## src/rtl/fir_mac_arbiter_if.sv

```systemverilog
// Purpose: bundle of the band request/grant and shared-MAC control signals for fir_mac_arbiter.
// Latency: none; signal bundle only.
// Backpressure: level req held by the band until its done pulse; no other flow control.
interface fir_mac_arbiter_if #(
  parameter int NUM_BANDS = 5,
  parameter int BURST_LEN = 1021,
  parameter int IDX_W     = $clog2(NUM_BANDS),
  parameter int CNT_W     = $clog2(BURST_LEN)
) ();

  logic [NUM_BANDS-1:0] req;
  logic [NUM_BANDS-1:0] gnt;
  logic [IDX_W-1:0]     idx;
  logic                 mac_clr;
  logic                 mac_en;
  logic [CNT_W-1:0]     tap_cnt;
  logic [NUM_BANDS-1:0] done;
  logic                 busy;

  // Arbiter side: consumes requests, drives grant and MAC sequencing.
  modport master (
    input  req,
    output gnt, idx, mac_clr, mac_en, tap_cnt, done, busy
  );

  // Band/MAC side: raises requests, observes grant and MAC sequencing.
  modport slave (
    output req,
    input  gnt, idx, mac_clr, mac_en, tap_cnt, done, busy
  );

endinterface

```

## src/rtl/fir_mac_arbiter.sv

```systemverilog
// Purpose: round-robin arbiter + burst sequencer sharing one FIR MAC among the band filters.
// Latency: CLR one cycle after req is seen in IDLE, then BURST_LEN MAC cycles, then a one-cycle done.
// Backpressure: bands hold level req; dropping req[idx] mid-burst aborts it, no preemption by others.
module fir_mac_arbiter #(
  parameter int NUM_BANDS = 5,
  parameter int BURST_LEN = 1021,
  parameter int IDX_W     = $clog2(NUM_BANDS),
  parameter int CNT_W     = $clog2(BURST_LEN)
) (
  input  logic              clk,
  input  logic              rst_n,
  fir_mac_arbiter_if.master bus
);

  typedef enum logic [1:0] {S_IDLE, S_CLR, S_RUN, S_DONE} state_t;

  localparam logic [CNT_W-1:0]     LAST_TAP  = CNT_W'(BURST_LEN - 1);
  localparam logic [IDX_W-1:0]     LAST_BAND = IDX_W'(NUM_BANDS - 1);
  localparam logic [NUM_BANDS-1:0] ONE_HOT0  = NUM_BANDS'(1);

  state_t           state;
  logic [IDX_W-1:0] ptr;        // highest-priority band for the next scan
  logic             sel_found;
  logic [IDX_W-1:0] sel_idx;

  // Band after b, wrapping to 0 after the last band.
  function automatic logic [IDX_W-1:0] next_band(input logic [IDX_W-1:0] b);
    return (b == LAST_BAND) ? '0 : b + IDX_W'(1);
  endfunction

  // Scan requests starting at the pointer, wrapping modulo NUM_BANDS; first hit wins.
  always_comb begin
    logic [IDX_W-1:0] cand;
    sel_found = 1'b0;
    sel_idx   = '0;
    cand      = '0;
    for (int k = 0; k < NUM_BANDS; k++) begin
      cand = IDX_W'((int'(ptr) + k) % NUM_BANDS);
      if (!sel_found && bus.req[cand]) begin
        sel_found = 1'b1;
        sel_idx   = cand;
      end
    end
  end

  // Burst FSM; every output is a register updated alongside the state.
  always_ff @(posedge clk) begin
    if (!rst_n) begin
      state       <= S_IDLE;
      ptr         <= '0;
      bus.idx     <= '0;
      bus.gnt     <= '0;
      bus.mac_clr <= 1'b0;
      bus.mac_en  <= 1'b0;
      bus.tap_cnt <= '0;
      bus.done    <= '0;
      bus.busy    <= 1'b0;
    end else begin
      case (state)
        S_IDLE: begin
          if (sel_found) begin
            state       <= S_CLR;
            bus.idx     <= sel_idx;
            bus.gnt     <= ONE_HOT0 << sel_idx;
            bus.mac_clr <= 1'b1;
            bus.busy    <= 1'b1;
          end
        end
        S_CLR: begin
          state       <= S_RUN;
          bus.mac_clr <= 1'b0;
          bus.mac_en  <= 1'b1;
          bus.tap_cnt <= '0;
        end
        S_RUN: begin
          if (!bus.req[bus.idx]) begin
            // Band withdrew: drop the burst silently, it still loses priority.
            state       <= S_IDLE;
            ptr         <= next_band(bus.idx);
            bus.idx     <= '0;
            bus.gnt     <= '0;
            bus.mac_en  <= 1'b0;
            bus.tap_cnt <= '0;
            bus.busy    <= 1'b0;
          end else if (bus.tap_cnt == LAST_TAP) begin
            state       <= S_DONE;
            bus.gnt     <= '0;
            bus.mac_en  <= 1'b0;
            bus.tap_cnt <= '0;
            bus.done    <= ONE_HOT0 << bus.idx;
          end else begin
            bus.tap_cnt <= bus.tap_cnt + CNT_W'(1);
          end
        end
        S_DONE: begin
          // Served band becomes lowest priority for the next scan.
          state    <= S_IDLE;
          ptr      <= next_band(bus.idx);
          bus.idx  <= '0;
          bus.done <= '0;
          bus.busy <= 1'b0;
        end
        default: state <= S_IDLE;
      endcase
    end
  end

endmodule
```

## src/flat_wrapper.sv

```systemverilog
// flat-port wrapper written by rule: the top's interface ports become plain ports
module fir_mac_arbiter_flat 
#(
  parameter int NUM_BANDS = 5,
  parameter int BURST_LEN = 1021,
  parameter int IDX_W     = $clog2(NUM_BANDS),
  parameter int CNT_W     = $clog2(BURST_LEN)
)
  (clk, rst_n, bus_req, bus_gnt, bus_idx, bus_mac_clr, bus_mac_en, bus_tap_cnt, bus_done, bus_busy);
  fir_mac_arbiter_if #(.NUM_BANDS(NUM_BANDS), .BURST_LEN(BURST_LEN), .IDX_W(IDX_W), .CNT_W(CNT_W)) bus_i ();
  input  logic clk;
  input  logic rst_n;
  input wire logic [$bits(bus_i.req)-1:0] bus_req;
  output wire logic [$bits(bus_i.gnt)-1:0] bus_gnt;
  output wire logic [$bits(bus_i.idx)-1:0] bus_idx;
  output wire logic [$bits(bus_i.mac_clr)-1:0] bus_mac_clr;
  output wire logic [$bits(bus_i.mac_en)-1:0] bus_mac_en;
  output wire logic [$bits(bus_i.tap_cnt)-1:0] bus_tap_cnt;
  output wire logic [$bits(bus_i.done)-1:0] bus_done;
  output wire logic [$bits(bus_i.busy)-1:0] bus_busy;
  assign bus_i.req = bus_req;
  assign bus_gnt = bus_i.gnt;
  assign bus_idx = bus_i.idx;
  assign bus_mac_clr = bus_i.mac_clr;
  assign bus_mac_en = bus_i.mac_en;
  assign bus_tap_cnt = bus_i.tap_cnt;
  assign bus_done = bus_i.done;
  assign bus_busy = bus_i.busy;
  fir_mac_arbiter #(.NUM_BANDS(NUM_BANDS), .BURST_LEN(BURST_LEN), .IDX_W(IDX_W), .CNT_W(CNT_W)) u_core (.clk(clk), .rst_n(rst_n), .bus(bus_i));
endmodule
```

## config.mk

```make
export PLATFORM = asap7
export DESIGN_NAME = fir_mac_arbiter_flat
export DESIGN_NICKNAME = d
export VERILOG_FILES = /design/src/rtl/fir_mac_arbiter_if.sv /design/src/rtl/fir_mac_arbiter.sv /design/src/flat_wrapper.sv
export SDC_FILE = /design/constraint.sdc
export NUM_CORES = 1
export LEC_CHECK = 0
export ABC_AREA = 1
export BUFFER_PORTS_ARGS = -buffer_cell BUFx3_ASAP7_75t_R
export CAP_MARGIN = 20
export CORE_ASPECT_RATIO = 1.4
export CORE_MARGIN = 1.2
export CORE_UTILIZATION = 44
export CORNER = TC
export CTS_CLUSTER_SIZE = 24
export DETAILED_ROUTE_END_ITERATION = 12
export PLACE_DENSITY = 0.67
export SETUP_SLACK_MARGIN = 2.0
export SLEW_MARGIN = 20
export SYNTH_ARGS = -nofsm -noshare
export SYNTH_HDL_FRONTEND = slang
export SYNTH_SLANG_ARGS = --single-unit
```

## constraint.sdc

```tcl
# times in ps, capacitances in fF
create_clock -name clk -period 330 [get_ports clk]
set_input_delay 66 -clock clk [delete_from_list [all_inputs] [get_ports clk]]
set_output_delay 66 -clock clk [all_outputs]
set_load 2 [all_outputs]
```

=== After elaboration in Yosys (flattened, before gate mapping) ===
Cells that the tools add are included.

* Flip-flop bits (word level): 31
* Bits of input ports: 7
* Output and inout bits: 26
* Logic and storage cells: 108

* Add/subtract/negate cells: 6
* Div/mod/pow operators: 5
* $lt $le $gt $ge: 6
* Equality and inequality tests: 10
* Shift operators: 2
* Mux-type cells: 49
* Reductions and logical operators: 21

{| class="wikitable"
|+ Operators with widths
! operator !! count
|-
| $mod 32x4->32 const B || 4
|-
| $mod 4x4->32 const B || 1
|-
| $mux 3 || 9
|-
| $mux 5 || 5
|-
| $lt 3x4->1 const B || 6
|-
| $mux 10 || 2
|-
| $pmux 10 s2 || 1
|-
| $pmux 5 s2 || 2
|-
| $bmux 1 s3 || 6
|-
| $mux 1 || 15
|-
| $add 10x1->10 const B || 1
|-
| $eq 10x10->1 const B || 1
|-
| $shl 1x3->5 const A || 2
|-
| $pmux 3 s3 || 1
|-
| $reduce_and 3->1 || 3
|-
| $add 3x2->4 const B || 2
|-
| $pmux 2 s4 || 1
|-
| $reduce_and 2->1 || 4
|-
| $reduce_bool 2->1 || 4
|-
| $mux 2 || 3
|-
| $ne 2x1->1 const B || 3
|-
| $pmux 3 s2 || 1
|-
| $add 3x1->4 const B || 1
|-
| $add 3x3->4 const B || 1
|-
| 12 further kinds || 20
|}

=== Longest topological paths before layout ===
Gate-level depths: netlist (run 1).

* Word-level depth: 19
* Mapped depth: 16
* Mapped depth without buffers: 15

=== Least setup slack after synthesis (run 1) ===
OpenSTA, ideal clock, no wires.

* Kind: reg-to-reg
* Start: reg u_core.ptr[2]
* End: reg, netlist name u_core.bus.gnt[3]
* Library setup time: 20.9 ps
* Arrival: 346.4 ps
* Data required time: 309.1 ps
* Slack: -37.2 ps
* Stages on the path, launching flop included: 14
* Path buffers: 1
* Clock period less this slack: 367.2 ps
* Path through: DFFHQNx1 -> BUFx6f -> XNOR2x2 -> NOR2x2 -> NOR2x1 -> AOI21x1 -> AOI21x1 -> NAND3x2 -> NOR3x2 -> AOI21x1 -> NAND2x2 -> AOI21x1 -> NAND2x1 -> AOI21x1

* Cells in the longest elaborated chain, start to end: 19
* Elaborated cells between the ends (all ways): 42
* Classes of those cells: 4 x add/sub; 5 x div; 1 x eq/ne; 1 x shift; 22 x mux; 9 x reduce/logical

{| class="wikitable"
|+ Ends and longest elaborated chain
! what !! RTL line !! text
|-
| start: declaration || fir_mac_arbiter.sv:22 || <nowiki>logic [IDX_W-1:0] ptr;</nowiki>
|-
| start signal: assignment || fir_mac_arbiter.sv:79 || <nowiki>ptr <= next_band(bus.idx);</nowiki>
|-
| start signal: assignment || fir_mac_arbiter.sv:98 || <nowiki>ptr <= next_band(bus.idx);</nowiki>
|-
| parallel branches: the longest is 19 deep, another holds $mod 32x4->32 || - ||
|}

Several ways; the timed one is not identified. The select of a mux whose other input is x is not followed.
A chain may end at the register's enable or synchronous reset.

=== Worst setup path in the final report (run 1) ===
* Start: reg u_core.ptr[0]
* End: reg, netlist name u_core.bus.gnt[1]

* Cells in the longest elaborated chain, start to end: 19
* Elaborated cells between the ends (all ways): 42
* Classes of those cells: 4 x add/sub; 5 x div; 1 x eq/ne; 1 x shift; 22 x mux; 9 x reduce/logical

{| class="wikitable"
|+ Ends and longest elaborated chain
! what
|-
| parallel branches: the longest is 19 deep, another holds $mod 32x4->32
|}

Several ways; the timed one is not identified. The select of a mux whose other input is x is not followed.

==> results of run 1 <==
-- logic make-up after synthesis --
group	count (synthesis)
xor gates and xnor gates	6
and+or+nand+nor	123
buffers and inverters	72
AOI/OAI and AO/OA	81
DFF	31
-- worst max-delay path: cells and delay by family, from the launching register on --
family,cells,cell delay [ps]
and+or+nand+nor,9,172
xor gates and xnor gates,1,29
AOI/OAI and AO/OA,3,47
DFF,1,78
buffers and inverters,1,29
-- through the flow --
stage	instance area [um2]	utilization (%)	worst slack, ps
4_1_cts	47.1	61.6	-43.5
5_1_grt	47.8	62.5	-56.3
3_3_place_gp	45.0	58.8	-42.2
3_5_place_dp	45.0	58.8	-46.2
2_1_floorplan	35.2	-	-36.4
6_report	47.8	62.5	-41.2
-- how the worst max path moves through the flow --
stage                              to  depth (start not counted)     startpoint  slack [ps]
global placement    u_core.bus.gnt[3]                         13  u_core.ptr[2]         -42
floorplan           u_core.bus.gnt[1]                         13  u_core.ptr[0]         -36
CTS                 u_core.bus.gnt[1]                         12  u_core.ptr[0]         -43
detailed placement  u_core.bus.gnt[3]                         13  u_core.ptr[0]         -46
global route        u_core.bus.gnt[1]                         13  u_core.ptr[2]         -56
finish              u_core.bus.gnt[1]                         14  u_core.ptr[0]         -41
-- sequential cells by signal (all words and copies together) (netlist names) --
name                cells
u_core.state            2
u_core.bus.done         5
u_core.bus.mac_clr      1
u_core.ptr              3
u_core.bus.tap_cnt     10
u_core.bus.busy         1
u_core.bus.idx          3
u_core.bus.mac_en       1
u_core.bus.gnt          5
-- area by class of cell --
| class | count | area [um2] |
|---|---|---|
| inverter | 68 | 3.15 |
| multi-input combinational | 212 | 23.0 |
| tap | 76 | 2.22 |
| clock buffer | 8 | 0.714 |
| sequential | 31 | 9.08 |
| fill | 439 | 28.7 |
| timing repair buffer | 106 | 9.56 |
-- layer usage --
| metal | vias to the layer above | wire length [um] |
|---|---|---|
| M7 | - | 0 |
| M6 | 0 | 0 |
| M5 | 0 | 29 |
| M4 | 26 | 27 |
| M3 | 81 | 422 |
| M2 | 1488 | 240 |
| M1 | 1215 | - |
-- report_power, final --
part	switching [W]	leakage (nW)	internal [W]
combinational	0.000355	40.3	0.000285
clock	0.0000375	0.784	0.0000339
sequential	0.0000174	7.03	0.000155
total	0.000410	48.1	0.000474
-- what timing repair did --
action,in CTS,in global routing
hold endpoints to repair,0,0
endpoints found under the setup margin,11,16
setup buffers,8,6
gates cloned,2,0
gates resized for setup,10,3
pin swaps,12,15
-- placed cells by master (no fill, tap or decap) --
master,count
AND5x1,1
AND3x1,10
NOR3x2,1
AND2x4,1
AND4x1,1
OR5x1,1
AO21x2,1
BUFx2,7
NOR2x1,38
BUFx3,101
AO22x1,1
OAI22x1,2
AOI211x1,1
AO32x1,2
XOR2x1,1
XOR2x2,5
NAND3x2,1
AND2x2,11
XNOR2x1,1
INVx1,56
INVx2,12
DFFHQNx2,3
OR2x2,1
NOR2x2,6
BUFx6f,5
NAND2x1,31
OR3x1,1
AOI21x1,21
NAND2x2,5
OAI21x1,18
OR4x1,1
NOR3x1,5
XNOR2x2,1
BUFx10,1
NAND3x1,8
OA21x2,9
OA211x2,5
AO21x1,21
DFFHQNx1,28
==> flow_summary.ini, run 1 <==
[run_status]
outcome = complete, but fails checks
violations = setup timing

[timing]
drv_slew = 0
slew_headroom_pct = 73.2
setup_viol_count_final = 10
rsz0062_at_grt = true
hold_ws_ps = 42.2
worstMarginPinSlew_ps = 85.8
clock_skew_ps = 4.05
min_period_ps = 371
tns_ps = -340
hold_violations = 0
worst_slack_ps = -41.2
period_share_pct = 112
fmax_mhz = 2690

[yosys]
seq_area_frac_synth_pct = 25.9
synthMostInstantiatedCell = INVx1
syn_inst = 313
synth-compound-area-share_pct = 25.3
synth_comb_area_leader = simple AND/OR/NAND/NOR gates
synth_xor_area_share_pct = 2.76
yosys_warnings = 1
async_flop_share_pct = 0
ys_types = 33
syn_nets = 320
synthSimpleGateAreaFrac_pct = 36.0
synth_top_cell_by_area = DFFHQNx1
synthTopCellsByCount = 65 x INVx1, 42 x NOR2x1, 32 x NAND2x1
synth.area.top_cells = DFFHQNx1 26%, NOR2x1 11%, INVx1 8.1%
syn_area_um2 = 34.9
synth_top_area_share_pct = 25.9
synth_ff_type = DFFHQNx1
synth_fa_ha_area_share_pct = 0
ys_seq_elements = 31
synth_area_per_cell_um2 = 0.112

[clock_tree]
cts_max_path_buffers = 2
cts_sinks = 31
cts_hold_buf = 0
cts_root_buf = BUFx2
cts_buffers = 5
htree_levels = 2
cts_tree = done
clkSlewWorstSetupHoldPaths_ps = 29
clk_latency_ps = 51

[placement]
placed_cells = 477
post-dp-hpwl_um = 605
gp_congestion = 0.560
port_buffers = 32

[global_route]
grt_pass1_wl_um = 1220
grt_use_m3_pct = 18.2
grt_pass1_vias = 2812
use_m4_pct = 1.26
busiest_layer = M3
grt.total_usage_pct = 7.34
gr-usage-m2_pct = 12.9
grt_overflow_total = 0
grt_start_max_net_pins = 15

[finish]
area_growth_pct = 36.8
antenna_cells = 0
drive_gt1_share_pct = 41.4
nNetsFinal = 431
final_cells = 501

[critical_path]
reg2reg_from = u_core.ptr[0]
critPathArrivalTime_ps = 408
critPathKind = register to register
r2r-end = u_core.bus.gnt[1]
worst-r2r-cell-count = 14
worstPathRequired_ps = 367
max_stage_delay_ps = 78
path_max_fanout = 6
r2r_slack_ps = -41
slowest_stage = DFFHQNx2
path_cells = BUFx3 > XNOR2x1 > NOR2x2 > AOI21x1 > NAND2x1 > NAND2x1 > AOI21x1 > NAND3x1 > NOR3x1 > NOR2x1 > NAND2x1 > NOR2x1 > NAND2x1 > AOI21x1
end_kind = register
cpMostUsedCell = NAND2x1
worstSetupStartpointType = register

[route]
drtAntennaViolNets = 0
wl_per_cell_um = 1.44
first_pass_iters = 3
vias = 2810
vias_per_cell = 5.61
drc_errors = 0
routed_wl_um = 719
drt-initial-drc-count = 29

[floorplanning]
num_rows = 38
core_um2 = 76.5
die_area_um2 = 128
start_util_pct = 45.7
fp.dieH_um = 12.9
die_x_um = 9.93
num_io_pins = 33

[worst_hold_path]
hp-class = input port to register
hold_path.startpoint = rst_n
hold_path_depth = 2
hold_path_end = u_core.bus.tap_cnt[1]

[power]
p_per_area_nw_per_um2 = 18500
peakVddDrop_mv = 4.42
p_leak_nw = 48.1
power.total_w = 0.000883

[job]
cap_violations = 0
No activity file was read; power rests on OpenSTA's default activity.
==> run 2: changes to the inputs <==
--- a/config.mk
+++ b/config.mk
@@ -12,6 +12,7 @@
 export CORE_MARGIN = 1.2
 export CORE_UTILIZATION = 44
 export CORNER = TC
+export CTS_BUF_LIST = BUFx4_ASAP7_75t_R BUFx8_ASAP7_75t_R
 export CTS_CLUSTER_SIZE = 24
 export DETAILED_ROUTE_END_ITERATION = 12
 export PLACE_DENSITY = 0.67
==> run 2 against run 1 <==
Against the previous run: the flow still finishes with violations (setup timing); global-route usage barely moved; register-to-register slack is essentially flat; cell count increased by 0.20%; utilization increased by 0.63 points; total power increased by 2.1%; sequential power about the same; first-iteration DRC count decreased by 14%; sequential share of layout area decreased by 0.19 points; critical path depth unchanged; sequential cell count unchanged; clock power up 7.1%; largest power group unchanged.
==> flow_summary.ini, run 2 (synthesized netlist as in run 1, its figures left out) <==
[run_status]
outcome = complete, but fails checks
violations = setup timing

[global_route]
grt.total_usage_pct = 7.39
grt_pass1_wl_um = 1220
grt_start_max_net_pins = 15
grt_overflow_total = 0
grt_pass1_vias = 2813

[finish]
drive_gt1_share_pct = 42.5
nNetsFinal = 432
final_common_cell = BUFx3
multi_input_area_um2 = 23.3
nFillCells = 440
top_register = u_core.bus.tap_cnt
layout_common_cells = 101 x BUFx3, 55 x INVx1, 37 x NOR2x1, 30 x NAND2x1, 28 x DFFHQNx1
antenna_cells = 0
area_growth_pct = 38.2
layout.area.seq_um2 = 9.08
reg_top3 = u_core.bus.tap_cnt x10, u_core.bus.done x5, u_core.bus.gnt x5
largest_reg_flops = 10
final_cell_area_um2 = 48.2

[floorplanning]
num_rows = 38
core_um2 = 76.5
fp.dieH_um = 12.9
num_io_pins = 33
start_util_pct = 45.7
die_area_um2 = 128
die_x_um = 9.93

[clock_tree]
clk_latency_ps = 54
cts_root_buf = BUFx4
clkSlewWorstSetupHoldPaths_ps = 20
cts_tree = done
cts_sinks = 31
cts_max_path_buffers = 2
cts_buffers = 5
htree_levels = 2
cts_hold_buf = 0

[power]
p_per_area_nw_per_um2 = 18700
peakVddDrop_mv = 4.45
power.total_w = 0.000902
p_leak_nw = 48.8

[route]
first_pass_iters = 3
wl_per_cell_um = 1.44
dr_wl_m4_um = 26
drc_errors = 0
top_layer_used = M5
routed_wl_um = 721
drt-initial-drc-count = 25
vias = 2836
wl_m2_um = 242
dr_wl_m3_um = 423
drtAntennaViolNets = 0
vias_per_cell = 5.65

[critical_path]
path_max_fanout = 7
critPathKind = register to register
max_stage_delay_ps = 67
slowest_stage = DFFHQNx1
critPathTopFamily = simple AND/OR/NAND/NOR gates
worstSetupStartpointType = register
worst-path-buf-inv = 2
r2r_slack_ps = -41
critPathArrivalTime_ps = 419
path_cells = INVx2 > NAND2x2 > NOR2x2 > AND2x2 > AOI21x1 > INVx1 > NOR2x1 > NAND3x1 > NAND2x1 > NOR2x1 > NAND2x1 > NOR2x1 > NAND2x1 > AOI21x1
worstPathRequired_ps = 378
end_kind = register

[worst_hold_path]
hp-class = input port to register

[timing]
drv_slew = 0
rsz0062_at_grt = true
slew_headroom_pct = 73.4
tns_ps = -322
setup_viol_count_final = 10
worstMarginPinSlew_ps = 85.2
clock_skew_ps = 2.78
hold_violations = 0
fmax_mhz = 2700
min_period_ps = 371
period_share_pct = 112
worst_slack_ps = -40.8

[placement]
port_buffers = 32
post-dp-hpwl_um = 605
dpl_cell_area_um2 = 45.0
gp_congestion = 0.560
place_ws_ps = -46.2

[job]
cap_violations = 0
==> run 2: changes by cell type in the layout (fill, tap and decap cells not counted), sizes merged <==
cell  change
INV       +1
==> run 2: what timing repair did <==
item / in CTS / in global routing
resized for setup: 10 / 8
setup endpoints to repair: 11 / 15
setup buffers: 8 / 7
cloned: 2 / 0
pin swaps: 14 / 14
hold endpoints to repair: 0 / 0
==> run 2: stage by stage <==
| stage | hold slack (ps) | utilization, % | cells |
|---|---|---|---|
| finish | 41.9 | 63.1 | 502 |
| global route | 38.7 | 63.1 | 502 |
| CTS | 40.1 | 61.7 | 495 |
| detailed placement | 53.8 | 58.8 | 477 |
| global placement | 53.8 | 58.8 | 477 |
| floorplan | 50.2 | - | 313 |
==> run 2: per-layer routing <==
layer	track usage, %	vias up
M1	-	1217
M2	12.8	1508
M3	18.3	86
M4	1.44	25
M5	2.77	0
M6	0	0
M7	0	-
==> run 2: worst paths after layout <==
| kind | start | to | cells past startpoint |
|---|---|---|---|
| setup / recovery | u_core.ptr[1] | u_core.bus.gnt[1] | 14 |
| hold / removal | rst_n | u_core.bus.tap_cnt[1] | 2 |
| setup reg to reg | u_core.ptr[1] | u_core.bus.gnt[1] | 14 |
| hold reg to reg | u_core.bus.busy | u_core.bus.busy | 1 |
==> run 2: worst register-to-register path, stage delays in order (launching register included) <==
cell	delay [ps]
DFFHQNx1	67
INVx2	17
NAND2x2	32
NOR2x2	29
AND2x2	31
AOI21x1	33
INVx1	19
NOR2x1	22
NAND3x1	14
NAND2x1	15
NOR2x1	18
NAND2x1	19
NOR2x1	19
NAND2x1	19
AOI21x1	11
==> run 2: cell type report <==
class,instances,area share [%]
clock buffers,7,1.48
clock inverters,1,0.121
inverters,68,6.59
multi-input cells,212,48.3
flip-flops and latches,31,18.8
well taps,76,4.59
repair buffers,107,20.1
==> run 2: power breakdown <==
part	internal [W]	switching [W]	total, W	leakage (nW)
clock network	0.0000387	0.0000378	0.0000765	0.887
registers	0.000156	0.0000174	0.000173	7.03
logic	0.000291	0.000362	0.000653	40.9
total	0.000485	0.000417	0.000902	48.8
==> run 3: changes to the inputs <==
--- a/config.mk
+++ b/config.mk
@@ -8,11 +8,11 @@
 export ABC_AREA = 1
 export BUFFER_PORTS_ARGS = -buffer_cell BUFx3_ASAP7_75t_R
 export CAP_MARGIN = 20
-export CORE_ASPECT_RATIO = 1.4
-export CORE_MARGIN = 1.2
+export CORE_ASPECT_RATIO = 1.5
+export CORE_MARGIN = 0.75
 export CORE_UTILIZATION = 44
 export CORNER = TC
-export CTS_BUF_LIST = BUFx4_ASAP7_75t_R BUFx8_ASAP7_75t_R
+export CTS_BUF_LIST = BUFx4_ASAP7_75t_R BUFx8_ASAP7_75t_R BUFx16f_ASAP7_75t_R
 export CTS_CLUSTER_SIZE = 24
 export DETAILED_ROUTE_END_ITERATION = 12
 export PLACE_DENSITY = 0.67
==> run 3 against run 2 <==
Against the previous run: the flow still finishes with violations (setup timing); total power increased by 2.2%; register-to-register slack better by 2 ps; global-route usage up 1.3 points; utilization fell by 0.69 points; clock-buffer cell count did not move; setup slack improved by 1.6 ps; sequential share of layout area fell by 0.20 points; maximum frequency rose by 0.43%; die area fell by 15%; combinational power rose by 2%; critical endpoint is now u_core.bus.gnt[3].
==> flow_summary.ini, run 3 (synthesized netlist as in run 1, its figures left out) <==
[timing]
period_share_pct = 112
fmax_mhz = 2710
slew_headroom_pct = 72.2
rsz0062_at_grt = true
clock_skew_ps = 4.10
drv_slew = 0
worstMarginPinSlew_ps = 89.0
min_period_ps = 369
setup_viol_count_final = 11
worst_slack_ps = -39.2
hold_violations = 0

[floorplanning]
core_um2 = 78.1
die_x_um = 8.77
start_util_pct = 44.7
die_area_um2 = 109
num_rows = 40
num_io_pins = 33
fp.dieH_um = 12.4

[clock_tree]
cts_sinks = 31
clkSlewWorstSetupHoldPaths_ps = 20
cts_root_buf = BUFx4
clk_latency_ps = 55
cts_max_path_buffers = 2
cts_tree = done
cts_buffers = 5
cts_hold_buf = 0
htree_levels = 2

[placement]
gp_congestion = 0.544
dpl_cell_area_um2 = 45.8
port_buffers = 32
post-dp-hpwl_um = 601
placed_cells = 487

[finish]
area_growth_pct = 39.7
largest_reg_flops = 10
final_common_cell = BUFx3
nNetsFinal = 435
drive_gt1_share_pct = 42.7
layout_common_cells = 103 x BUFx3, 58 x INVx1, 39 x NOR2x1, 28 x NAND2x1, 28 x DFFHQNx1
layout.area.seq_um2 = 9.08
antenna_cells = 0
top_register = u_core.bus.tap_cnt
multi_input_area_um2 = 23.2
final_cells = 509
final_cell_area_um2 = 48.8
reg_top3 = u_core.bus.tap_cnt x10, u_core.bus.done x5, u_core.bus.gnt x5
nFillCells = 466

[power]
p_int_w = 0.000500
switching_share_pct = 45.8
power.switching_w = 0.000422
seqPwrFrac_pct = 18.7
power_frac_comb_pct = 72.4
peakVddDrop_mv = 4.24
p_leak_nw = 49.3
clockPowerShare_pct = 8.9
p_per_area_nw_per_um2 = 18900

[route]
drc_errors = 0
routed_wl_um = 707
drtAntennaViolNets = 0
wl_per_cell_um = 1.39
vias_per_cell = 5.49
drt-initial-drc-count = 41
vias = 2795
first_pass_iters = 2

[run_status]
outcome = complete, but fails checks
violations = setup timing

[global_route]
grt_pass1_wl_um = 1200
grt_pass1_vias = 2848
grt_overflow_total = 0
grt_start_max_net_pins = 15
grt.total_usage_pct = 8.72

[critical_path]
critPathKind = register to register
path_cells = XOR2x2 > BUFx6f > NAND3x2 > AOI21x1 > OAI21x1 > NAND3x2 > NOR3x2 > AOI21x1 > NAND2x2 > AOI21x1 > NAND2x1 > AOI21x1
worstPathRequired_ps = 372
critPathArrivalTime_ps = 411
max_stage_delay_ps = 73
cpMostUsedCell = AOI21x1
r2r_slack_ps = -39
path_max_fanout = 6
worstSetupStartpointType = register
end_kind = register
slowest_stage = DFFHQNx2

[job]
cap_violations = 0

[worst_hold_path]
hp-class = input port to register
## run 3: area by class of cell
type,instances,share of cell area [%]
clock buffer,7,1.61
clock inverter,1,0.120
inverter,68,6.40
multi-input combinational,211,47.7
sequential,31,18.6
tap,80,4.78
timing repair buffer,111,20.8
## run 3: power groups by stage
stage / sequential [W] / clock [W] / combinational [W]
after CTS: 0.000174 / 0.0000830 / 0.000661
after detailed placement: 0.000179 / 0 / 0.000611
after floorplan: 0.000176 / 0 / 0.000437
final: 0.000173 / 0.0000818 / 0.000667
after global routing: 0.000175 / 0.0000870 / 0.000700
after global placement: 0.000179 / 0 / 0.000607
## run 3: what timing repair did
action | CTS | global route
pin swaps | 17 | 1
cloned | 1 | 0
setup buffers | 7 | 6
setup endpoints to repair | 11 | 15
gates resized for setup | 14 | 0
## run 3: metrics by stage
step	utilization (%)	TNS [ps]	total power, W	setup WS (ps)	hold slack (ps)
6_report	62.4	-303	0.000922	-39.2	40.1
5_1_grt	62.4	-460	0.000962	-54.3	37.9
4_1_cts	61.7	-290	0.000918	-39.2	39.4
3_5_place_dp	58.5	-405	0.000790	-47.9	53.6
3_3_place_gp	58.5	-347	0.000786	-44.1	53.9
2_1_floorplan	-	-229	0.000613	-36.4	50.2
## run 3: critical path: cells and delay by family (launching register included)
kind | cells | cell delay, ps
compound gates | 5 | 105
simple gates | 5 | 94
flops | 1 | 73
xor+xnor | 1 | 55
buf+inv | 1 | 26
## run 3: final timing paths
path                    from                    end  cells after the start
min                    rst_n  u_core.bus.tap_cnt[1]                      2
max reg2reg    u_core.ptr[2]      u_core.bus.gnt[3]                     12
min reg2reg  u_core.bus.busy        u_core.bus.busy                      1
max            u_core.ptr[2]      u_core.bus.gnt[3]                     12
## run 3: layer usage
layer  GRT usage [%]  routed length [um]  vias up
M5              3.12                  22        0
M3              22.8                 435       84
M6                 0                   0        0
M2              14.2                 224     1464
M4              1.40                  24       26
M7                 0                   0        -
M1                 -                   -     1221
